File: config.mk
export PLATFORM = ihp-sg13g2
export DESIGN_NAME = carfield_mbox_unit
export DESIGN_NICKNAME = d
export VERILOG_FILES = /design/src/rtl/carfield_mbox_unit.sv
export SDC_FILE = /design/constraint.sdc
export NUM_CORES = 1
export LEC_CHECK = 0
export BUFFER_PORTS_ARGS = -buffer_cell sg13g2_buf_2
export CORE_MARGIN = 35
export CORE_UTILIZATION = 50
export CTS_BUF_LIST = sg13g2_buf_4
export CTS_CLUSTER_SIZE = 6
export DETAILED_ROUTE_END_ITERATION = 8
export HOLD_SLACK_MARGIN = 0.15
export PLACE_DENSITY = 0.72
export SETUP_SLACK_MARGIN = 0.5
export SYNTH_ARGS = -nofsm -noshare
export SYNTH_HDL_FRONTEND = slang
export SYNTH_SLANG_ARGS = --single-unit
export TNS_END_PERCENT = 10
File: constraint.sdc
create_clock -name clk_i -period 1.8 [get_ports clk_i]
set_input_delay 0.18 -clock clk_i [delete_from_list [all_inputs] [get_ports clk_i]]
set_output_delay 0.18 -clock clk_i [all_outputs]
set_load 0.02 [all_outputs]
File: src/rtl/carfield_mbox_unit.sv
`default_nettype none
// ============================================================================
// Module   : carfield_mbox_unit
// Brief    : Two-sided mailbox with one 32-bit FIFO per direction and
//            per-side IRQ_EN / IRQ_STAT registers. Define
//            CARFIELD_MBOX_OVF_IRQ_EN to enable the tx_overflow sticky bit.
// Revision : 1.0 - initial release
// ============================================================================
module carfield_mbox_unit #(
    parameter int Depth = 4
) (
    input  logic        clk_i,
    input  logic        rst_ni,

    input  logic        reg_a_valid_i,
    input  logic        reg_a_write_i,
    input  logic [11:0] reg_a_addr_i,
    input  logic [31:0] reg_a_wdata_i,
    input  logic [3:0]  reg_a_wstrb_i,
    output logic        reg_a_ready_o,
    output logic [31:0] reg_a_rdata_o,
    output logic        reg_a_error_o,

    input  logic        reg_b_valid_i,
    input  logic        reg_b_write_i,
    input  logic [11:0] reg_b_addr_i,
    input  logic [31:0] reg_b_wdata_i,
    input  logic [3:0]  reg_b_wstrb_i,
    output logic        reg_b_ready_o,
    output logic [31:0] reg_b_rdata_o,
    output logic        reg_b_error_o,

    output logic        irq_a_o,
    output logic        irq_b_o
);

    localparam int c_PtrW = $clog2(Depth);
    localparam int c_CntW = c_PtrW + 1;
    localparam logic [c_CntW-1:0] c_CntFull = c_CntW'(Depth);

`ifdef CARFIELD_MBOX_OVF_IRQ_EN
    localparam logic [1:0] c_IrqMask = 2'b11;
`else
    localparam logic [1:0] c_IrqMask = 2'b01;
`endif

    localparam logic [11:0] c_OffTx   = 12'h000;
    localparam logic [11:0] c_OffRx   = 12'h004;
    localparam logic [11:0] c_OffStat = 12'h008;
    localparam logic [11:0] c_OffEn   = 12'h00C;
    localparam logic [11:0] c_OffIrq  = 12'h010;

    // Side 0 = A (host), side 1 = B (security island); FIFO n is written by side n.
    logic [1:0]  w_valid;
    logic [1:0]  w_write;
    logic [11:0] w_addr  [2];
    logic [31:0] w_wdata [2];
    logic [3:0]  w_wstrb [2];

    assign w_valid    = {reg_b_valid_i, reg_a_valid_i};
    assign w_write    = {reg_b_write_i, reg_a_write_i};
    assign w_addr[0]  = reg_a_addr_i;
    assign w_addr[1]  = reg_b_addr_i;
    assign w_wdata[0] = reg_a_wdata_i;
    assign w_wdata[1] = reg_b_wdata_i;
    assign w_wstrb[0] = reg_a_wstrb_i;
    assign w_wstrb[1] = reg_b_wstrb_i;

    logic [1:0]        w_sidePush;
    logic [1:0]        w_sidePop;
    logic [1:0]        w_sideError;
    logic [1:0]        w_sideIrq;
    logic [31:0]       w_sideRdata [2];
    logic [c_CntW-1:0] w_count     [2];
    logic [31:0]       w_head      [2];
    logic [1:0]        w_empty;
    logic [1:0]        w_full;

    genvar f, s;
    generate
        for (f = 0; f < 2; f++) begin : g_fifo
            localparam bit c_Rd = (f == 0);

            logic [31:0]       r_mem [Depth];
            logic [c_PtrW-1:0] r_wrPtr;
            logic [c_PtrW-1:0] r_rdPtr;
            logic [c_CntW-1:0] r_count;

            always_ff @(posedge clk_i or negedge rst_ni) begin
                if (!rst_ni) begin
                    r_wrPtr <= '0;
                    r_rdPtr <= '0;
                    r_count <= '0;
                end else begin
                    if (w_sidePush[f]) r_wrPtr <= r_wrPtr + 1'b1;
                    if (w_sidePop[c_Rd]) r_rdPtr <= r_rdPtr + 1'b1;
                    if (w_sidePush[f] && !w_sidePop[c_Rd]) begin
                        r_count <= r_count + 1'b1;
                    end else if (!w_sidePush[f] && w_sidePop[c_Rd]) begin
                        r_count <= r_count - 1'b1;
                    end
                end
            end

            // Storage is deliberately unreset; the count alone defines validity.
            always_ff @(posedge clk_i) begin
                if (w_sidePush[f]) r_mem[r_wrPtr] <= w_wdata[f];
            end

            assign w_count[f] = r_count;
            assign w_empty[f] = (r_count == '0);
            assign w_full[f]  = (r_count == c_CntFull);
            assign w_head[f]  = r_mem[r_rdPtr];
        end

        for (s = 0; s < 2; s++) begin : g_side
            localparam bit c_Rx = (s == 0);

            logic [31:0] w_rdata;
            logic [31:0] w_status;
            logic        w_error;
            logic        w_push;
            logic        w_pop;
            logic        w_enWr;
            logic        w_ovf;
            logic [1:0]  w_w1c;
            logic [1:0]  w_set;
            logic [1:0]  r_irqEn;
            logic [1:0]  r_irqStat;
            logic        r_irq;

            assign w_status = {16'h0000, {(8 - c_CntW){1'b0}}, w_count[c_Rx], 4'h0,
                               w_full[s], w_empty[s], w_full[c_Rx], w_empty[c_Rx]};

            always_comb begin
                w_rdata = 32'h0;
                w_error = 1'b0;
                w_push  = 1'b0;
                w_pop   = 1'b0;
                w_enWr  = 1'b0;
                w_ovf   = 1'b0;
                w_w1c   = 2'b00;
                if (w_valid[s]) begin
                    case (w_addr[s])
                        c_OffTx: begin
                            if (!w_write[s] || (w_wstrb[s] != 4'hF)) begin
                                w_error = 1'b1;
                            end else if (w_full[s]) begin
                                w_error = 1'b1;
                                w_ovf   = 1'b1;
                            end else begin
                                w_push = 1'b1;
                            end
                        end
                        c_OffRx: begin
                            if (w_write[s] || w_empty[c_Rx]) begin
                                w_error = 1'b1;
                            end else begin
                                w_pop   = 1'b1;
                                w_rdata = w_head[c_Rx];
                            end
                        end
                        c_OffStat: begin
                            if (w_write[s]) w_error = 1'b1;
                            else            w_rdata = w_status;
                        end
                        c_OffEn: begin
                            if (w_write[s]) w_enWr  = 1'b1;
                            else            w_rdata = {30'h0, r_irqEn};
                        end
                        c_OffIrq: begin
                            if (w_write[s]) w_w1c   = w_wdata[s][1:0];
                            else            w_rdata = {30'h0, r_irqStat};
                        end
                        default: w_error = 1'b1;
                    endcase
                end
            end

            // rx_pending follows the peer's accepted push into our RX FIFO.
            assign w_set = {w_ovf, w_sidePush[c_Rx]};

            always_ff @(posedge clk_i or negedge rst_ni) begin
                if (!rst_ni) begin
                    r_irqEn   <= 2'b00;
                    r_irqStat <= 2'b00;
                    r_irq     <= 1'b0;
                end else begin
                    if (w_enWr) r_irqEn <= w_wdata[s][1:0] & c_IrqMask;
                    r_irqStat <= ((r_irqStat & ~w_w1c) | w_set) & c_IrqMask;
                    r_irq     <= |(r_irqEn & r_irqStat);
                end
            end

            assign w_sidePush[s]  = w_push;
            assign w_sidePop[s]   = w_pop;
            assign w_sideError[s] = w_error;
            assign w_sideRdata[s] = w_rdata;
            assign w_sideIrq[s]   = r_irq;
        end
    endgenerate

    assign reg_a_ready_o = reg_a_valid_i;
    assign reg_b_ready_o = reg_b_valid_i;
    assign reg_a_rdata_o = w_sideRdata[0];
    assign reg_b_rdata_o = w_sideRdata[1];
    assign reg_a_error_o = w_sideError[0];
    assign reg_b_error_o = w_sideError[1];
    assign irq_a_o       = w_sideIrq[0];
    assign irq_b_o       = w_sideIrq[1];

endmodule
`default_nettype wire

==> metrics.yaml, run 1 <==
clock_tree:
  cts_tree: "built"
  clk-insertion-delay-late_ns: 0.41
  cts_sinks: 276
  numCtsBuffers: 58
  cts_root_buf: "buf_4"
  clkTransAtPathRegs_ns: 0.04
  clock_path_buffers: 3
  htree_levels: 3
global_route:
  grt_pass1_wl_um: 68500
  grt_max_degree: 9
  grt_use_total_pct: 7.25
  grt_pass1_vias: 9191
  overflow: 0
  antenna_found_initial: 0
timing:
  fin_setup_tns_ns: 0
  max_clock_freq_mhz: 633
  clock-skew-final_ns: 0.0263
  relSlewSlack_pct: 85.0
  tightest_slew_ns: 0.377
  period_share_pct: 87.8
  drv_fanout: 0
  period_needed_ns: 1.58
  rsz0062_at_grt: "true"
  setup-violations-final: 0
  hold_viol_final: 0
  drv_slew: 0
place:
  post-dp-hpwl_um: 35800
  port_buffers: 171
  gp_congestion: 0.519
hold_path:
  hold_path_class: "in2reg"
setup_path:
  crit_path_frequent_cell: "buf_8"
  timing.rr.end: "g_fifo[0].r_mem[2][5]$_DFFE_PP_"
  r2r-start: "g_fifo[0].r_count[1]$_DFFE_PN0P_"
  critPathLaunch: "reg_b_addr_i[1]"
  cp_num_cells: 11
  critPathSlowestCell: "nor4_2"
  worst-setup-path-type: "in2out"
  setup.worst_path.end_class: "output pin"
  rr_worst_depth: 9
  r2r_setup_slack_ns: 0.27
  critPathTopFamily: "buffers and inverters"
  max_stage_delay_ns: 0.19
  cp_num_buf_inv: 7
  crit_chain: "buf_8 -> nor4_2 -> buf_2 -> nand4_1 -> buf_2 -> nor4_2 -> buf_8 -> buf_16 -> buf_16 -> and2_1 -> buf_8"
  cp.arrival_ns: 1.40
  critPathLaunchType: "primary input"
  cp_max_fo: 8
  required_ns: 1.62
  crit_end: "reg_b_rdata_o[18]"
floorplan:
  dieWidth_um: 287
  core-area_mm2: 0.0458
  rows: 56
  die_area_mm2: 0.0823
  tap-cell-count: 0
  ios: 172
  initial_utilization_pct: 51.3
  die_y_um: 287
logic_synthesis:
  syn_area_per_cell_um2: 26.6
  syn_area_mm2: 0.0235
  ys_ff_latch: 276
  syn_inst: 886
  yosys_warnings: 1
  yosysUniqueCellTypes: 34
  seq_area_frac_synth_pct: 57.5
layout:
  layout_commonest_cell: "dfrbpq_1"
  nets: 1612
  drive_gt1_share_pct: 23.8
  n_antenna_cell: 0
  final_cell_mix: "266 x dfrbpq_1, 257 x mux2_1, 256 x tiehi, 175 x buf_2, 87 x buf_4"
  fill_cells: 1995
  area_delta_synth_final_pct: 30.9
detailed_routing:
  drc: 0
  via_per_inst: 5.51
  drt_iter0_markers: 282
  drt.antenna.violating_nets: 0
  vias: 8434
  firstDrtPassIters: 4
  wl_per_cell_um: 30.6
  wirelength_um: 46800
power_and_ir_drop:
  power.leakage_nw: 1180
  ir_drop_uv: 5190
  power_mw: 11.4
  p_per_area_mw_per_mm2: 371
status:
  outcome: "finished, final reports clean"
flow_run:
  cap_violations: 0
## cell usage after synthesis
| cell | count | area [µm²] |
|---|---|---|
| or4_1 | 3 | 43.5 |
| and4_2 | 1 | 16.3 |
| buf_8 | 12 | 283 |
| a221oi_1 | 2 | 29.0 |
| nand2_1 | 14 | 102 |
| xnor2_1 | 7 | 102 |
| and4_1 | 3 | 43.5 |
| xor2_1 | 3 | 43.5 |
| nor3_2 | 3 | 49.0 |
| inv_1 | 32 | 174 |
| a21o_1 | 6 | 76.2 |
| nand2b_1 | 1 | 9.07 |
| nor4_1 | 4 | 43.5 |
| nor3_1 | 11 | 99.8 |
| mux2_2 | 2 | 39.9 |
| or2_1 | 2 | 18.1 |
| and2_1 | 54 | 490 |
| nor2_1 | 9 | 65.3 |
| mux2_1 | 257 | 4660 |
| dfrbpq_1 | 276 | 13500 |
| a21oi_1 | 7 | 63.5 |
| buf_4 | 7 | 102 |
| nor4_2 | 4 | 87.1 |
| a22oi_1 | 14 | 152 |
| buf_2 | 16 | 145 |
| nand3_1 | 12 | 109 |
| or3_1 | 2 | 25.4 |
| nand4_1 | 11 | 120 |
| tiehi | 1 | 7.26 |
| o21ai_1 | 7 | 63.5 |
| buf_1 | 35 | 254 |
| nor2_2 | 1 | 10.9 |
| and3_1 | 3 | 38.1 |
| mux4_1 | 64 | 2440 |
## tightest hold or removal path, cell delays in order
cell and delay (ns):
buf_2 0.08, nor2_2 0.05, nand4_1 0.05, nor3_1 0.05, o21ai_1 0.09
## cell families after synthesis
family          share of synthesized area (%)
mux                                      30.4
xor+xnor                                0.617
buf+inv                                  4.07
compound gates                           1.63
simple gates                             5.82
other cells                            0.0308
flops                                    57.5
## layer usage
layer	vias to the layer above	GRT usage, %	wire [µm]
Metal1	4531	-	-
Metal2	3806	18.8	27300
Metal3	97	10.9	18900
Metal4	0	0.0884	626
Metal5	-	0	0
## stage by stage
| stage | utilization (%) | instance area (µm²) | setup slack, ns | cells | hold WS, ns |
|---|---|---|---|---|---|
| final | 67.2 | 30800 | 0.219 | 1530 | 0.170 |
| after global routing | 67.2 | 30800 | 0.115 | 1530 | 0.172 |
| after CTS | 66.5 | 30500 | 0.234 | 1526 | 0.136 |
| after detailed placement | 59.9 | 27400 | 0.00905 | 1347 | 0.285 |
| after global placement | 59.9 | 27400 | 0.0554 | 1347 | 0.277 |
| after floorplan | - | 25400 | 0.328 | 1141 | 0.265 |
## worst min-delay path by stage
stage | from | end | depth (start not counted) | slack, ns
2_1_floorplan | g_side[0].r_irqEn[0]$_DFFE_PN0P_ | irq_a_o$_DFF_PN0_ | 1 | 0.26
3_3_place_gp | g_side[0].r_irqEn[0]$_DFFE_PN0P_ | irq_a_o$_DFF_PN0_ | 1 | 0.28
3_5_place_dp | g_side[0].r_irqEn[0]$_DFFE_PN0P_ | irq_a_o$_DFF_PN0_ | 1 | 0.29
4_1_cts | reg_b_addr_i[4] | g_fifo[1].r_wrPtr[0]$_DFFE_PN0P_ | 4 | 0.14
5_1_grt | reg_b_valid_i | g_side[1].r_irqStat[0]$_DFF_PN0_ | 4 | 0.17
6_report | reg_a_addr_i[2] | g_side[0].r_irqStat[0]$_DFF_PN0_ | 5 | 0.17
## report_power, final
| group | internal, mW | switching (mW) |
|---|---|---|
| clock network | 1.35 | 1.46 |
| registers | 8.25 | 0.00342 |
| logic | 0.174 | 0.193 |
## repair_timing
action / 4_1_cts / 5_1_grt
gates resized for setup: 88 / 29
endpoints found under the setup margin: 315 / 321
setup buffers: 28 / 3
endpoints found under the hold margin: 265 / 1
hold buffers: 71 / 1
pin swaps: 15 / 6
## registers in the layout (all words and copies together), names as in the netlist
name,flops
g_side.r_irqEn,2
g_fifo.r_count,6
g_fifo.r_rdPtr,4
irq_b_o,1
g_fifo.r_wrPtr,4
g_side.r_irqStat,2
irq_a_o,1
g_fifo.r_mem,256
## layout make-up
cell class,count,area (µm²),area share (%)
tie,256,1860,6.03
clock inverter,15,87.1,0.283
multi-input combinational,507,9120,29.6
inverter,32,178,0.577
clock buffer,65,943,3.06
timing repair buffer,379,5070,16.5
sequential,276,13500,44.0
(Power assumes the default switching activity.)
==> inputs of run 2 (changes only) <==
- CORE_ASPECT_RATIO: default -> 2
==> metrics.yaml, run 2 (synthesis results as in run 1) <==
status:
  outcome: "finished, final reports clean"  # unchanged
detailed_routing:
  vias: 8648  # was 8,434
  drt_iter0_markers: 364  # was 282
  wirelength_um: 48200  # was 46,800 µm
  wl_per_cell_um: 31.3  # was 30.6 µm
  drc: 0  # unchanged
  via_per_inst: 5.61  # was 5.51
  firstDrtPassIters: 4  # unchanged
  drt.antenna.violating_nets: 0  # unchanged
clock_tree:
  cts_sinks: 276  # unchanged
  numCtsBuffers: 55  # was 58
  htree_levels: 3  # unchanged
  clock_path_buffers: 3  # unchanged
  clk-insertion-delay-late_ns: 0.42  # was 0.41 ns
  clkTransAtPathRegs_ns: 0.05  # was 0.04 ns
  cts_tree: "built"  # unchanged
  cts_root_buf: "buf_4"  # unchanged
layout:
  top_regs: "g_fifo.r_mem: 256 flops, g_fifo.r_count: 6 flops"  # unchanged
  nets: 1643  # was 1,612
  layout_commonest_cell: "dfrbpq_1"  # unchanged
  fin_util_pct: 67.0  # was 67.2%
  final_cell_mix: "266 x dfrbpq_1, 257 x mux2_1, 256 x tiehi, 177 x buf_2, 76 x buf_4"  # was 266 x dfrbpq_1, 257 x mux2_1, 256 x tiehi, 175 x buf_2, 87 x buf_4
  area_delta_synth_final_pct: 31.8  # was 30.9%
  postLayoutCellArea_mm2: 0.0310  # was 0.0308 mm²
  n_antenna_cell: 0  # unchanged
  largest_reg_flops: 256  # unchanged
  fill_cells: 2000  # was 1,995
  drive_gt1_share_pct: 23.6  # was 23.8%
  top_register: "g_fifo.r_mem"  # unchanged
  final_cells: 1541  # was 1,530
timing:
  rsz0062_at_grt: "true"  # unchanged
  worst_slack_ns: 0.205  # was 0.219 ns
  relSlewSlack_pct: 87.9  # was 85.0%
  fin_setup_tns_ns: 0  # unchanged
  hold_ws_ns: 0.211  # was 0.170 ns
  drv_fanout: 0  # unchanged
  setup-violations-final: 0  # unchanged
  max_clock_freq_mhz: 627  # was 633 MHz
  clock-skew-final_ns: 0.0200  # was 0.0263 ns
  period_needed_ns: 1.59  # was 1.58 ns
  period_share_pct: 88.6  # was 87.8%
  hold_viol_final: 0  # unchanged
  tightest_slew_ns: 0.304  # was 0.377 ns
  drv_slew: 0  # unchanged
setup_path:
  required_ns: 1.62  # about the same
  cp_max_fo: 2  # was 8
  cp.arrival_ns: 1.41  # was 1.40 ns
  critPathLaunchType: "primary input"  # unchanged
  rr_worst_depth: 8  # was 9
  worst-setup-path-type: "in2out"  # unchanged
  setup.worst_path.end_class: "output pin"  # unchanged
place:
  placed_area_mm2: 0.0275  # was 0.0274 mm²
  post-dp-hpwl_um: 36600  # was 35,800 µm
  place_ws_ns: 0.112  # was 0.00905 ns
  port_buffers: 171  # unchanged
  placedCellCount: 1349  # was 1,347
  gp_congestion: 0.557  # was 0.519
power_and_ir_drop:
  ir_drop_uv: 4130  # was 5190 µV
  p_per_area_mw_per_mm2: 361  # was 371 mW/mm²
  power_mw: 11.2  # was 11.4 mW
  power.leakage_nw: 1210  # was 1180 nW
hold_path:
  hold_depth: 5  # unchanged
  hold_path_class: "in2reg"  # unchanged
floorplan:
  die_area_mm2: 0.0842  # was 0.0823 mm²
  die_y_um: 377  # was 287 µm
  tap-cell-count: 0  # unchanged
  rows: 80  # was 56
  initial_utilization_pct: 50.8  # was 51.3%
  core-area_mm2: 0.0463  # was 0.0458 mm²
  dieWidth_um: 223  # was 287 µm
  ios: 172  # unchanged
flow_run:
  cap_violations: 0  # unchanged
global_route:
  grt_pass1_wl_um: 71200  # was 68,500 µm
  antenna_found_initial: 0  # unchanged
  overflow: 0  # unchanged
  grt_use_total_pct: 7.40  # was 7.25%
  grt_max_degree: 9  # unchanged
  grt_pass1_vias: 9437  # was 9,191
[run 2: routing by layer]
layer	wire length [µm]	global-route usage, %
Metal3	21600	11.9
Metal4	465	0
Metal2	26200	18.4
Metal5	0	0
[run 2: critical path, cell delays in order]
cell and delay (ns):
buf_8 0.06, nor4_2 0.13, buf_1 0.10, buf_1 0.08, buf_1 0.08, buf_1 0.07, buf_1 0.07, buf_1 0.06
buf_1 0.06, buf_1 0.06, buf_1 0.06, buf_1 0.06, nand3_1 0.06, nor2_1 0.07, a21oi_1 0.07, buf_2 0.12
[run 2: layout make-up]
class                           instances  area (µm²)  area share, %
Inverter                               32         180          0.579
Clock buffer                           57         827           2.67
Multi-Input combinational cell        507        9110           29.4
Tie cell                              256        1860           5.99
Sequential cell                       276       13500           43.7
Timing Repair Buffer                  413        5490           17.7
[run 2: report_power, final]
part           total [mW]  internal (mW)  switching, mW
combinational       0.377          0.180          0.197
sequential           8.25           8.25        0.00468
clock                2.57           1.16           1.41
total                11.2           9.59           1.61
[run 2: path summary, 6_finish.rpt]
path / startpoint / end / slack [ns]
worst max register to register: g_fifo[1].r_count[2]$_DFFE_PN0P_ / g_fifo[1].r_mem[0][26]$_DFFE_PP_ / 0.46
max in group asynchronous: rst_ni / g_fifo[1].r_wrPtr[0]$_DFFE_PN0P_ / 0.95
worst max-delay path: reg_a_addr_i[7] / reg_a_error_o / 0.21
worst min register to register: g_side[0].r_irqEn[0]$_DFFE_PN0P_ / irq_a_o$_DFF_PN0_ / 0.30
worst min-delay path: reg_b_addr_i[4] / g_side[0].r_irqStat[0]$_DFF_PN0_ / 0.21
min in group asynchronous: rst_ni / g_fifo[1].r_rdPtr[0]$_DFFE_PN0P_ / 0.36
[run 2: timing repair]
action / CTS / global route
resized for setup: 80 / 36
setup endpoints to repair: 312 / 295
endpoints found under the hold margin: 267 / 0
setup buffers: 34 / 26
hold buffers: 75 / 0
pin swaps: 21 / 18
